**src/rtl/debug_console_monitor.sv**
```systemverilog
// Generic FIFO: circular buffer with count-based full/empty and a directly exposed head entry.
// Latency: a write into an empty FIFO is visible on rd_vld the next cycle.
// Backpressure: wr_rdy drops when full unless a pop happens in the same cycle.
module sync_fifo #(
    parameter int WIDTH = 8,
    parameter int DEPTH = 16
) (
    input  logic                     clk,
    input  logic                     rst_n,
    input  logic                     wr_vld,
    input  logic [WIDTH-1:0]         wr_dat,
    output logic                     wr_rdy,
    output logic                     rd_vld,
    input  logic                     rd_rdy,
    output logic [WIDTH-1:0]         rd_dat,
    output logic [$clog2(DEPTH):0]   level
);
    localparam int AW = $clog2(DEPTH);

    logic [WIDTH-1:0] mem_q [DEPTH];
    logic [AW-1:0]    rd_ptr_q;
    logic [AW-1:0]    wr_ptr_q;
    logic [AW:0]      cnt_q;
    logic             full;
    logic             do_wr;
    logic             do_rd;

    assign full   = (cnt_q == (AW+1)'(DEPTH));
    assign rd_vld = (cnt_q != '0);
    assign do_rd  = rd_vld & rd_rdy;
    assign wr_rdy = ~full | do_rd;
    assign do_wr  = wr_vld & wr_rdy;
    assign rd_dat = mem_q[rd_ptr_q];
    assign level  = cnt_q;

    always_ff @(posedge clk or negedge rst_n) begin
        if (!rst_n) begin
            rd_ptr_q <= '0;
            wr_ptr_q <= '0;
            cnt_q    <= '0;
            for (int i = 0; i < DEPTH; i++) begin
                mem_q[i] <= '0;
            end
        end else begin
            if (do_wr) begin
                mem_q[wr_ptr_q] <= wr_dat;
                wr_ptr_q        <= wr_ptr_q + 1'b1;
            end
            if (do_rd) begin
                rd_ptr_q <= rd_ptr_q + 1'b1;
            end
            case ({do_wr, do_rd})
                2'b10:   cnt_q <= cnt_q + 1'b1;
                2'b01:   cnt_q <= cnt_q - 1'b1;
                default: cnt_q <= cnt_q;
            endcase
        end
    end
endmodule

// Console snooper: captures console writes per channel into a tagged FIFO with forced line wrap, plus sticky bus status.
// Latency: a captured character appears on out_valid one cycle after its strobe edge; status is visible one cycle after the access.
// Backpressure: out_valid/out_ready on the FIFO head; when full, new entries are dropped and overflow is set.
module debug_console_monitor #(
    parameter int          NUM_CH       = 2,
    parameter logic [31:0] CONSOLE_ADDR = 32'hf00000d0,
    parameter logic [31:0] STOP_ADDR    = 32'he0000000,
    parameter logic [31:0] REGION_LO    = 32'h50000000,
    parameter logic [31:0] REGION_HI    = 32'he0000000,
    parameter logic [31:0] IRQ_ADDR     = 32'h40000104,
    parameter int          CHAR_LSB     = 24,
    parameter int          LINE_MAX     = 72,
    parameter int          FIFO_DEPTH   = 16,
    localparam int         CH_W         = (NUM_CH > 1) ? $clog2(NUM_CH) : 1,
    localparam int         LVL_W        = $clog2(FIFO_DEPTH) + 1
) (
    input  logic              clock_in,
    input  logic              reset_n,
    input  logic              bus_req,
    input  logic [31:0]       address,
    input  logic              data_we,
    input  logic [31:0]       data_write,
    output logic              out_valid,
    input  logic              out_ready,
    output logic [7:0]        out_char,
    output logic [CH_W-1:0]   out_ch,
    output logic [LVL_W-1:0]  fifo_level,
    output logic              overflow,
    output logic              sim_done,
    output logic              region_err,
    output logic [31:0]       err_addr,
    output logic              irq_seen
);
    localparam int              COL_W    = (LINE_MAX > 2) ? $clog2(LINE_MAX) : 1;
    localparam logic [COL_W-1:0] COL_LAST = COL_W'(LINE_MAX - 1);
    localparam logic [7:0]      NL_CHAR  = 8'h0a;

    typedef struct packed {
        logic [CH_W-1:0] ch;
        logic [7:0]      chr;
    } ent_t;

    typedef enum logic {
        S_IDLE,
        S_PUSH_NL
    } state_t;

    state_t           state_q, state_d;
    logic [NUM_CH-1:0] hit, hit_q, rise;
    logic [COL_W-1:0] col_q [NUM_CH];
    logic [COL_W-1:0] col_d [NUM_CH];
    logic             hold_vld_q, hold_vld_d;
    ent_t             hold_q, hold_d;
    logic [CH_W-1:0]  nl_ch_q, nl_ch_d;
    ent_t             cap;
    logic             cap_vld;
    ent_t             proc;
    logic             proc_vld;
    logic             push_vld;
    ent_t             push_dat;
    logic             drop;
    logic             fifo_wr_rdy;
    ent_t             head;
    logic             in_region;
    logic             unused_data_bits;

    assign unused_data_bits = ^(data_write & ~(32'h7f << CHAR_LSB));

    always_comb begin
        for (int i = 0; i < NUM_CH; i++) begin
            hit[i] = bus_req & data_we & (address == CONSOLE_ADDR + 32'(4 * i));
        end
    end

    // One capture per rising edge of a channel's strobe; the address selects at most one channel.
    assign rise    = hit & ~hit_q;
    assign cap_vld = |rise;

    always_comb begin
        cap     = '0;
        cap.chr = {1'b0, data_write[CHAR_LSB+6:CHAR_LSB]};
        for (int i = 0; i < NUM_CH; i++) begin
            if (rise[i]) begin
                cap.ch = CH_W'(i);
            end
        end
    end

    always_comb begin
        state_d    = state_q;
        hold_vld_d = hold_vld_q;
        hold_d     = hold_q;
        nl_ch_d    = nl_ch_q;
        col_d      = col_q;
        proc_vld   = 1'b0;
        proc       = '0;
        push_vld   = 1'b0;
        push_dat   = '0;
        drop       = 1'b0;

        case (state_q)
            S_IDLE: begin
                // A held capture is older than anything arriving now, so it goes first.
                if (hold_vld_q) begin
                    proc_vld   = 1'b1;
                    proc       = hold_q;
                    hold_vld_d = cap_vld;
                    if (cap_vld) begin
                        hold_d = cap;
                    end
                end else if (cap_vld) begin
                    proc_vld = 1'b1;
                    proc     = cap;
                end
            end
            S_PUSH_NL: begin
                push_vld     = 1'b1;
                push_dat.ch  = nl_ch_q;
                push_dat.chr = NL_CHAR;
                state_d      = S_IDLE;
                if (cap_vld) begin
                    if (hold_vld_q) begin
                        drop = 1'b1;
                    end else begin
                        hold_vld_d = 1'b1;
                        hold_d     = cap;
                    end
                end
            end
            default: state_d = S_IDLE;
        endcase

        // Column tracking happens as the character enters the FIFO path, whether or not the FIFO has room.
        if (proc_vld) begin
            push_vld = 1'b1;
            push_dat = proc;
            if (proc.chr == NL_CHAR) begin
                col_d[proc.ch] = '0;
            end else if (col_q[proc.ch] == COL_LAST) begin
                col_d[proc.ch] = '0;
                state_d        = S_PUSH_NL;
                nl_ch_d        = proc.ch;
            end else begin
                col_d[proc.ch] = col_q[proc.ch] + 1'b1;
            end
        end
    end

    always_ff @(posedge clock_in or negedge reset_n) begin
        if (!reset_n) begin
            state_q    <= S_IDLE;
            hit_q      <= '0;
            hold_vld_q <= 1'b0;
            hold_q     <= '0;
            nl_ch_q    <= '0;
            overflow   <= 1'b0;
            for (int i = 0; i < NUM_CH; i++) begin
                col_q[i] <= '0;
            end
        end else begin
            state_q    <= state_d;
            hit_q      <= hit;
            hold_vld_q <= hold_vld_d;
            hold_q     <= hold_d;
            nl_ch_q    <= nl_ch_d;
            col_q      <= col_d;
            overflow   <= overflow | drop | (push_vld & ~fifo_wr_rdy);
        end
    end

    sync_fifo #(
        .WIDTH ($bits(ent_t)),
        .DEPTH (FIFO_DEPTH)
    ) u_fifo (
        .clk    (clock_in),
        .rst_n  (reset_n),
        .wr_vld (push_vld),
        .wr_dat (push_dat),
        .wr_rdy (fifo_wr_rdy),
        .rd_vld (out_valid),
        .rd_rdy (out_ready),
        .rd_dat (head),
        .level  (fifo_level)
    );

    assign out_char = head.chr;
    assign out_ch   = head.ch;

    assign in_region = (address >= REGION_LO) && (address < REGION_HI);

    always_ff @(posedge clock_in or negedge reset_n) begin
        if (!reset_n) begin
            sim_done   <= 1'b0;
            region_err <= 1'b0;
            err_addr   <= '0;
            irq_seen   <= 1'b0;
        end else begin
            irq_seen <= bus_req & (address == IRQ_ADDR);
            if (bus_req) begin
                if (address == STOP_ADDR) begin
                    sim_done <= 1'b1;
                end
                if (in_region) begin
                    region_err <= 1'b1;
                    if (!region_err) begin
                        err_addr <= address;
                    end
                end
            end
        end
    end
endmodule

```
**config.mk**
```make
export PLATFORM = asap7
export DESIGN_NAME = debug_console_monitor
export DESIGN_NICKNAME = d
export VERILOG_FILES = /design/src/rtl/debug_console_monitor.sv
export SDC_FILE = /design/constraint.sdc
export NUM_CORES = 1
export LEC_CHECK = 0
export ABC_CLOCK_PERIOD_IN_PS = 340
export BUFFER_PORTS_ARGS = -buffer_cell BUFx2_ASAP7_75t_R
export CAP_MARGIN = 20
export CELL_PAD_IN_SITES_DETAIL_PLACEMENT = 1
export CELL_PAD_IN_SITES_GLOBAL_PLACEMENT = 2
export CORE_MARGIN = 1
export CORE_UTILIZATION = 37
export CORNER = BC
export DETAILED_ROUTE_END_ITERATION = 10
export PLACE_DENSITY_LB_ADDON = 0.3
export SETUP_SLACK_MARGIN = 15.0
export SLEW_MARGIN = 0
export SYNTH_ARGS = -nofsm -noshare
export SYNTH_HDL_FRONTEND = slang
export SYNTH_SLANG_ARGS = --single-unit
```
**constraint.sdc**
```tcl
# times in ps, capacitances in fF
create_clock -name clock_in -period 340 [get_ports clock_in]
set_input_delay 68 -clock clock_in [delete_from_list [all_inputs] [get_ports clock_in]]
set_output_delay 68 -clock clock_in [all_outputs]
set_load 2 [all_outputs]
```
==> results of run 1 <==
critical path: cells and delay by family (launching register included):
| kind | cells | cell delay (ps) |
|---|---|---|
| buffers and inverters | 3 | 62 |
| DFF | 1 | 46 |
| and+or+nand+nor | 2 | 38 |
| AOI/OAI and AO/OA | 2 | 46 |
power by group through the flow:
stage / combinational (mW) / sequential, mW / clock, mW
finish: 1.14 / 0.764 / 0.736
floorplan: 0.781 / 0.763 / 0
global route: 1.19 / 0.767 / 0.780
global placement: 1.01 / 0.781 / 0
detailed placement: 1.01 / 0.781 / 0
CTS: 1.13 / 0.764 / 0.747
flip-flops by register name (all words and copies together), names as in the netlist:
| register | flops |
|---|---|
| overflow | 1 |
| u_fifo.level | 5 |
| err_addr | 32 |
| hold_vld_q | 1 |
| u_fifo.wr_ptr_q | 4 |
| u_fifo.rd_ptr_q | 4 |
| irq_seen | 1 |
| region_err | 1 |
| hit_q | 2 |
| hold_q | 8 |
| nl_ch_q | 1 |
| state_q | 1 |
| u_fifo.mem_q | 128 |
| sim_done | 1 |
| col_q | 14 |
kinds of logic after synthesis:
family	share of synthesized area, %
xor+xnor	1.49
buf+inv	7.87
compound gates	21.7
other cells	0.0540
flops	47.8
simple gates	20.8
fa+ha+maj	0.333
layer usage:
metal / wire length, um / vias up / part of all wire (%)
M5: 79 / 0 / 2.1
M4: 318 / 80 / 8.4
M2: 1600 / 6486 / 42
M1: - / 4168 / -
M6: 0 / 0 / 0
M7: 0 / - / 0
M3: 1780 / 452 / 47
what timing repair did:
item / 4_1_cts / 5_1_grt
pin swaps: 5 / 3
cloned: 5 / 2
endpoints found under the setup margin: 8 / 8
resized for setup: 39 / 5
setup buffers: 7 / 0
cell type report:
type                            instances  area (um^2)
Fill cell                            2783          243
Sequential cell                       204         77.3
Multi-Input combinational cell        724         72.2
Timing Repair Buffer                  175         16.0
Tie cell                              205         8.97
Clock buffer                           37         5.60
Inverter                              123         5.44
Tap cell                              154         4.49
metrics by stage:
step                      util, %  instances  power, mW
after global placement       41.9       1571       1.79
after CTS                    43.8       1620       2.64
after floorplan                 -       1341       1.54
after detailed placement     41.9       1571       1.79
final                        43.8       1622       2.64
after global routing         43.8       1622       2.74
how the worst max path moves through the flow:
stage / startpoint / to / cells past startpoint
2_1_floorplan: address[23] / u_fifo.level[3]$_DFFE_PN0P_ / 10
3_3_place_gp: address[23] / col_q[1]$_DFFE_PN0P_ / 12
3_5_place_dp: address[23] / col_q[3]$_DFFE_PN0P_ / 12
4_1_cts: u_fifo.rd_ptr_q[0]$_DFFE_PN0P_ / out_ch / 9
5_1_grt: u_fifo.rd_ptr_q[0]$_DFFE_PN0P_ / out_char[1] / 8
6_report: u_fifo.rd_ptr_q[0]$_DFFE_PN0P_ / out_char[4] / 7
placed cells by master, fill, tap and decap left out, types with 10 or more instances in the layout:
master       instances
BUFx3               58
OR2x2               27
DFFASRHQNx1        204
OA21x2             155
OAI21x1             17
OAI22x1             10
XNOR2x2             12
INVx1              121
NOR2x1              43
BUFx2               94
AO21x1              77
TIEHIx1            204
OA211x2             51
BUFx8               26
AND2x2              25
OR4x1               11
BUFx6f              19
NAND2x1            192
AOI21x1             12
AND3x1              20
OR3x1               30
==> flow_summary.json, run 1 <==
{
  "clk_latency_ps": 74,
  "synth.most_common_cell": "DFFASRHQNx1",
  "routed_wl_um": 3780,
  "clockPowerShare_pct": 27.9,
  "synth_flop_cell": "DFFASRHQNx1",
  "synth_top_area_share_pct": 47.8,
  "seq_power_share_pct": 29.0,
  "io_pins": 120,
  "cts_buffers": 26,
  "slew_headroom_pct": 65.3,
  "cp_slowest_cell": "DFFASRHQNx1",
  "critPathLaunchType": "flip-flop",
  "antenna_cells": 0,
  "place_ws_ps": -10.4,
  "ys_types": 38,
  "use_m3_pct": 16.7,
  "hpwl_um": 2490,
  "hold_viol": 0,
  "tritoncts": "built",
  "internal-power_mw": 1.69,
  "die_w_um": 22.9,
  "finalMaxSlewViolations": 0,
  "switching_power_uw": 948,
  "syn_avg_cell_area_um2": 0.142,
  "yosysWarnings": 1,
  "cts_buffer_depth": 3,
  "end_kind": "output pin",
  "status": "finished clean",
  "skew_ps": 4.88,
  "worst_slack_ps": 3.26,
  "place_area_um2": 182,
  "async_flop_share_pct": 100,
  "hp-class": "input port to async pin",
  "comb_power_share_pct": 43.1,
  "min_period_over_period_pct": 99.0,
  "setup_viol": 0,
  "route.antenna.remaining_nets": 0,
  "nNetsFinal": 1530,
  "worstPathRequired_ps": 272,
  "r2r_end": "col_q[3]$_DFFE_PN0P_",
  "clk_pin_slew_worst_paths_ps": 11,
  "cp.arrival_ps": 269,
  "vias": 11186,
  "worst_r2r_path_depth": 8,
  "fp-row-count": 77,
  "drive_gt1_share_pct": 34.1,
  "maxCapViolCount": 0,
  "grt_util_m2_pct": 21.0,
  "syn_inst": 1138,
  "gp_congestion": 0.537,
  "leakagePower_nw": 108,
  "track_usage_pct": 8.53,
  "final_area_um2": 190,
  "synth-seq-area-share_pct": 47.8,
  "ys_top_cells_by_count": "DFFASRHQNx1, NAND2x1, OA21x2",
  "critical_path_class": "flip-flop to output pin",
  "root_buffer": "BUFx4",
  "core_um2": 433,
  "worstMarginPinSlew_ps": 111,
  "p_per_area_nw_per_um2": 13900,
  "swShare_pct": 36.0,
  "syn-cell-area_um2": 162,
  "initial_utilization_pct": 37.4,
  "rsz0062_at_grt": "true",
  "holdWs_ps": 6.74,
  "ir_drop_mv": 5.41,
  "top_usage_layer": "M2",
  "worst-path-max-fanout": 6,
  "cts_hold_buf": 0,
  "drcViolationCount": 0,
  "grt_start_max_net_pins": 62,
  "max_stage_delay_ps": 46,
  "clock_sinks": 204,
  "area_growth_pct": 17.3,
  "synth_top_area_cell": "DFFASRHQNx1",
  "path_cells": "BUFx6f -> BUFx4 -> OA211x2 -> OR3x1 -> AND3x1 -> AO21x1 -> BUFx3",
  "grt_pass1_wl_um": 5790,
  "r2r_slack_ps": 60,
  "grt_use_m4_pct": 2.60,
  "max_freq_mhz": 2970,
  "wire_per_inst_um": 2.33,
  "cts_htree_levels": 1,
  "grt_pass1_vias": 10568,
  "synth.top_cells.by_area": "DFFASRHQNx1, NAND2x1, OA21x2",
  "overflow": 0,
  "io_buffers": 93,
  "min_period_ps": 337,
  "ys_ff_latch": 204,
  "tns_ps": 0,
  "fp.dieH_um": 22.9,
  "viasPerCell": 6.90,
  "dr.pass1.iters": 4,
  "drt_iter0_markers": 205,
  "rr_startpoint": "hold_vld_q$_DFFE_PN0P_",
  "die_area_um2": 525
}
No activity file was read; power rests on OpenSTA's default activity.
==> run 2: changes to the inputs <==
- ABC_AREA: unset -> 1
- ABC_CLOCK_PERIOD_IN_PS: 340 -> 326
- BUFFER_PORTS_ARGS: -buffer_cell BUFx2_ASAP7_75t_R -> unset
- CORE_UTILIZATION: 37 -> 43
- DONT_BUFFER_PORTS: unset -> 1
- clock period: 340 -> 326 ps (I/O delays scaled with it)
==> run 2 against run 1 <==
  * The flow now finishes with violations (setup timing)
  * Non-clock buffer count decreased by 37
  * Clock power barely moved
  * Sequential cell count is the same
  * Cell count is 1.3% lower
  * Cell area rose by 0.43%
  * First-iteration DRC count grew 10%
  * Critical path type unchanged
  * Critical endpoint is now out_char[0]
==> flow_summary.json, run 2 <==
{
  "violations": "setup timing",
  "viasPerCell": 6.98,
  "setup_viol": 7,
  "worst_slack_ps": -11.6,
  "vias": 11179,
  "rsz0062_at_grt": "true",
  "synth_top_area_cell": "DFFASRHQNx1",
  "drt_iter0_markers": 226,
  "drcViolationCount": 0,
  "clk_pin_slew_worst_paths_ps": 12,
  "cp.arrival_ps": 272,
  "antenna_cells": 0,
  "max_stage_delay_ps": 51,
  "maxCapViolCount": 0,
  "worst-path-max-fanout": 13,
  "r2r_end": "u_fifo.level[3]$_DFFE_PN0P_",
  "drive_gt1_share_pct": 22.2,
  "ys_top_cells_by_count": "DFFASRHQNx1, NOR2x1, AO21x1",
  "final_util_pct": 51.2,
  "place_area_um2": 180,
  "core_um2": 373,
  "dr.pass1.iters": 3,
  "clk_latency_ps": 71,
  "status": "finished, violations left",
  "fp-row-count": 71,
  "track_usage_pct": 9.80,
  "synth-seq-area-share_pct": 47.3,
  "tns_ps": -53.3,
  "grt_use_m4_pct": 3.01,
  "grt_util_m2_pct": 23.1,
  "dp_cells": 1506,
  "synth_flop_cell": "DFFASRHQNx1",
  "syn-cell-area_um2": 164,
  "power_mw": 1.91,
  "r2r_slack_ps": 40,
  "finalMaxSlewViolations": 0,
  "rr_startpoint": "u_fifo.level[0]$_DFFE_PN0P_",
  "nNetsFinal": 1520,
  "final_area_um2": 191,
  "max_freq_mhz": 2960,
  "largest_reg_flops": 128,
  "io_pins": 120,
  "cts_buffers": 25,
  "initial_utilization_pct": 43.9,
  "endpoint": "out_char[0]",
  "die_w_um": 21.5,
  "slew_headroom_pct": 14.5,
  "synth.top_cells.by_area": "DFFASRHQNx1, NOR2x1, AO21x1",
  "critPathLaunch": "u_fifo.rd_ptr_q[1]$_DFFE_PN0P_",
  "cp.depth": 8,
  "syn_avg_cell_area_um2": 0.142,
  "place_ws_ps": -9.10,
  "top_usage_layer": "M2",
  "synth.most_common_cell": "DFFASRHQNx1",
  "wire_per_inst_um": 2.36,
  "path_delay_family": "compound AO/OA/AOI/OAI gates",
  "root_buffer": "BUFx4",
  "grt_start_max_net_pins": 110,
  "hpwl_um": 2480,
  "cts_htree_levels": 1,
  "critPathLaunchType": "flip-flop",
  "synth_top_area_share_pct": 47.3,
  "area_growth_pct": 16.6,
  "grt_pass1_wl_um": 5760,
  "yosysWarnings": 1,
  "nFillCells": 2511,
  "min_period_over_period_pct": 104,
  "worstPathRequired_ps": 261,
  "die_area_um2": 462,
  "p_per_area_nw_per_um2": 10000,
  "ys_types": 35,
  "worstMarginPinSlew_ps": 274,
  "crit_buf_inv": 2,
  "largest-register": "u_fifo.mem_q",
  "skew_ps": 5.18,
  "hold_viol": 0,
  "hp-class": "input port to async pin",
  "layout_common_cells": "DFFASRHQNx1, TIEHIx1, NOR2x1",
  "syn_inst": 1154,
  "stdcell_count": 1601,
  "route.antenna.remaining_nets": 0,
  "routed_wl_um": 3790,
  "worst_r2r_path_depth": 11,
  "critical_path_class": "flip-flop to output pin",
  "grt_pass1_vias": 10428,
  "holdWs_ps": 0.821,
  "end_kind": "output pin",
  "path_common_cell": "AO21x1",
  "tritoncts": "built",
  "ys_ff_latch": 204,
  "leakagePower_nw": 114,
  "async_flop_share_pct": 100,
  "cp_slowest_cell": "DFFASRHQNx1",
  "clock_sinks": 204,
  "ir_drop_mv": 3.96,
  "cts_buffer_depth": 3,
  "io_buffers": 0,
  "use_m3_pct": 20.2,
  "overflow": 0,
  "path_cells": "INVx2 -> BUFx6f -> AO21x1 -> AO21x1 -> OA211x2 -> AO21x1 -> AO21x1 -> NAND2x1",
  "fp.dieH_um": 21.5,
  "min_period_ps": 338,
  "gp_congestion": 0.549,
  "reg.largest.list": "u_fifo.mem_q: 128 flops, err_addr: 32 flops, col_q: 14 flops"
}
run 2: cell types whose count changed in the layout (fill, tap and decap cells not counted), sizes merged, moves of 32 or more:
cell	previous run	this run
BUF	212	175
OA21	155	63
OR3	32	0
OA211	51	5
NAND2	194	104
AO21	77	163
AOI21	12	71
NOR2	43	172
run 2: final cells by class:
class                           instances  area, um^2  share of cell area (%)
Multi-Input combinational cell        743        74.9                    39.3
Tap cell                              142        4.14                    2.17
Inverter                              132        6.01                    3.15
Clock buffer                           37        5.39                    2.83
Sequential cell                       204        77.3                    40.5
Timing Repair Buffer                  138        14.0                    7.36
Tie cell                              205        8.97                    4.70
run 2: cell families (layout without fill, tap and decap cells):
kind of cell    after synthesis  in the layout  synth area share, %
simple gates                368            368                 21.6
compound gates              358            358                 22.3
buf+inv                     205            307                 7.14
flops                       204            204                 47.3
xor+xnor                     15             15                 1.47
fa+ha+maj                     2              2                0.250
other cells                   2            205               0.0535
run 2: how the worst min path moves through the flow:
stage	start	endpoint	slack, ps	cells past startpoint
5_1_grt	data_write[29]	hold_q[5]$_DFFE_PN0P_	0.2	2
2_1_floorplan	u_fifo.mem_q[100]$_DFFE_PN0P_	u_fifo.mem_q[100]$_DFFE_PN0P_	37	1
4_1_cts	address[6]	err_addr[6]$_DFFE_PN0P_	0.09	2
3_3_place_gp	u_fifo.mem_q[100]$_DFFE_PN0P_	u_fifo.mem_q[100]$_DFFE_PN0P_	38	1
6_report	reset_n	u_fifo.mem_q[9]$_DFFE_PN0P_	0.8	1
3_5_place_dp	u_fifo.mem_q[100]$_DFFE_PN0P_	u_fifo.mem_q[100]$_DFFE_PN0P_	39	1
run 2: per-layer routing:
| metal | wire length (um) | vias to the layer above |
|---|---|---|
| M1 | - | 4129 |
| M2 | 1430 | 6397 |
| M3 | 1870 | 570 |
| M4 | 381 | 83 |
| M5 | 108 | 0 |
| M6 | 0 | 0 |
| M7 | 0 | - |
run 2: power by group:
part,internal (mW),switching [mW],total [mW]
Clock,0.409,0.327,0.737
Combinational,0.193,0.229,0.422
Sequential,0.741,0.0134,0.755
Total,1.34,0.570,1.91
run 2: repair_timing:
item,in CTS,in global routing
hold endpoints to repair,138,5
hold buffers,33,5
pin swaps,3,3
gates cloned,5,2
endpoints found under the setup margin,8,8
setup buffers,12,1
==> run 3: changes to the inputs <==
--- a/config.mk
+++ b/config.mk
@@ -8,3 +8,3 @@
 export ABC_AREA = 1
-export ABC_CLOCK_PERIOD_IN_PS = 326
+export ABC_CLOCK_PERIOD_IN_PS = 375
 export CAP_MARGIN = 20
==> constraint.sdc (replaced) <==
# times in ps, capacitances in fF
create_clock -name clock_in -period 375 [get_ports clock_in]
set_input_delay 56.25 -clock clock_in [delete_from_list [all_inputs] [get_ports clock_in]]
set_output_delay 56.25 -clock clock_in [all_outputs]
set_load 2 [all_outputs]
==> run 3 against run 2 <==
  * The run now ends clean
  * Combinational power shrank 27%
  * Die area is the same
  * First-iteration DRC count fell by 13%
  * Core utilization fell by 1.5 points
  * Register-to-register slack improved by 24 ps
  * Largest power group is now clock
  * Worst hold slack better by 3.9 ps
  * Cell count is 2.4% lower
  * Critical path depth up 2
  * Cell area decreased by 2.9%
  * Global-route usage hardly changed
==> flow_summary.json, run 3 (same netlist as run 2, synthesis figures left out) <==
{
  "worstPathRequired_ps": 319,
  "die_w_um": 21.5,
  "leakagePower_nw": 103,
  "worst_r2r_path_depth": 11,
  "dr.pass1.iters": 4,
  "io_pins": 120,
  "gp_congestion": 0.568,
  "largest_reg_flops": 128,
  "clk_pin_slew_worst_paths_ps": 15,
  "slew_headroom_pct": 50.9,
  "comb_power_share_pct": 18.3,
  "cts_buffer_depth": 3,
  "grt_start_max_net_pins": 205,
  "routed_wl_um": 3730,
  "status": "finished clean",
  "max_freq_mhz": 2910,
  "cts_htree_levels": 1,
  "final_util_pct": 49.7,
  "min_path_cells": 3,
  "r2r_slack_ps": 64,
  "switching_power_uw": 489,
  "viasPerCell": 7.16,
  "worst_slack_ps": 30.9,
  "antenna_cells": 0,
  "core_um2": 373,
  "route.antenna.remaining_nets": 0,
  "maxCapViolCount": 0,
  "end_kind": "output pin",
  "cp.arrival_ps": 288,
  "seq_power_share_pct": 39.2,
  "initial_utilization_pct": 43.9,
  "setup_viol": 0,
  "cts_buffers": 25,
  "largest-register": "u_fifo.mem_q",
  "min_period_ps": 344,
  "ir_drop_mv": 2.82,
  "drive_gt1_share_pct": 19.4,
  "overflow": 0,
  "power_mw": 1.67,
  "layout_common_cells": "DFFASRHQNx1, TIEHIx1, NOR2x1",
  "seq_area_um2": 77.3,
  "grt_pass1_vias": 10408,
  "hpwl_um": 2460,
  "area_growth_pct": 13.2,
  "cp_slowest_cell": "DFFASRHQNx1",
  "finalMaxSlewViolations": 0,
  "vias": 11193,
  "track_usage_pct": 9.77,
  "p_per_area_nw_per_um2": 9020,
  "drt_iter0_markers": 197,
  "clock_sinks": 204,
  "internal-power_mw": 1.18,
  "hp-class": "input port to flip-flop",
  "critPathLaunchType": "flip-flop",
  "clockPowerShare_pct": 42.5,
  "fp-row-count": 71,
  "root_buffer": "BUFx4",
  "rsz0062_at_grt": "false",
  "io_buffers": 0,
  "grt_pass1_wl_um": 5730,
  "tns_ps": 0,
  "clk_latency_ps": 73,
  "nNetsFinal": 1475,
  "fp.dieH_um": 21.5,
  "critical_path_class": "flip-flop to output pin",
  "path_cells": "INVx1 -> NOR2x1 -> BUFx3 -> INVx2 -> BUFx3 -> OA21x2 -> OA21x2 -> AO21x1 -> AO21x1 -> OAI21x1",
  "wire_per_inst_um": 2.39,
  "die_area_um2": 462,
  "tritoncts": "built",
  "multi_input_area_um2": 74.5,
  "worst-path-max-fanout": 10,
  "max_stage_delay_ps": 45,
  "drcViolationCount": 0,
  "place_ws_ps": 9.61,
  "nFillCells": 2495,
  "hold_viol": 0,
  "reg.largest.list": "u_fifo.mem_q: 128 flops, err_addr: 32 flops, col_q: 14 flops",
  "min_period_over_period_pct": 91.8,
  "worstMarginPinSlew_ps": 157,
  "skew_ps": 5.50,
  "swShare_pct": 29.3
}
-- run 3: cell types whose count changed in the layout (fill, tap and decap cells not counted), sizes merged --
cell  previous run  this run
BUF            175       137
-- run 3: power by group through the flow --
stage	Sequential [mW]	Clock [mW]	Combinational [mW]
5_1_grt	0.655	0.746	0.322
4_1_cts	0.655	0.718	0.303
3_3_place_gp	0.667	0	0.276
3_5_place_dp	0.668	0	0.277
6_report	0.654	0.709	0.306
2_1_floorplan	0.667	0	0.240
-- run 3: path summary, 6_finish.rpt --
check / from / end
worst max register to register: u_fifo.level[0]$_DFFE_PN0P_ / u_fifo.level[3]$_DFFE_PN0P_
max in group asynchronous: reset_n / col_q[4]$_DFFE_PN0P_
worst min-delay path: address[2] / err_addr[2]$_DFFE_PN0P_
worst min register to register: u_fifo.mem_q[141]$_DFFE_PN0P_ / u_fifo.mem_q[141]$_DFFE_PN0P_
worst max-delay path: u_fifo.rd_ptr_q[0]$_DFFE_PN0P_ / out_char[6]
min in group asynchronous: reset_n / u_fifo.mem_q[92]$_DFFE_PN0P_
-- run 3: repair_timing --
| action | 4_1_cts | 5_1_grt |
|---|---|---|
| endpoints found under the setup margin | 8 | 7 |
| hold buffers | 45 | 7 |
| cloned | 0 | 0 |
| endpoints found under the hold margin | 242 | 28 |
| setup buffers | 2 | 0 |
-- run 3: worst max-delay path, delay by kind of cell (launching register included) --
family | cells | cell delay, ps
compound gates | 5 | 81
flops | 1 | 45
simple gates | 1 | 9
buf+inv | 4 | 76
-- run 3: area by class of cell --
class,count,area share (%)
repair buffers,93,4.37
flip-flops and latches,204,41.8
well taps,142,2.24
inverters,132,3.17
multi-input cells,743,40.2
tie cells,205,4.84
clock buffers,44,3.41
-- run 3: layer usage --
metal	wire (um)	track usage (%)	part of all wire (%)	vias up
M7	0	0	0	-
M6	0	0	0	0
M5	117	1.64	3.1	0
M4	350	2.90	9.4	104
M3	1860	20.3	50	568
M2	1400	22.8	38	6475
M1	-	-	-	4046
-- run 3: through the flow --
stage | std cells | area [um^2] | hold WS, ps
6_report | 1563 | 185 | 4.69
3_5_place_dp | 1463 | 174 | 39.5
3_3_place_gp | 1463 | 174 | 38.5
2_1_floorplan | 1357 | 172 | 37.2
4_1_cts | 1554 | 184 | 0.00622
5_1_grt | 1563 | 185 | 0.116
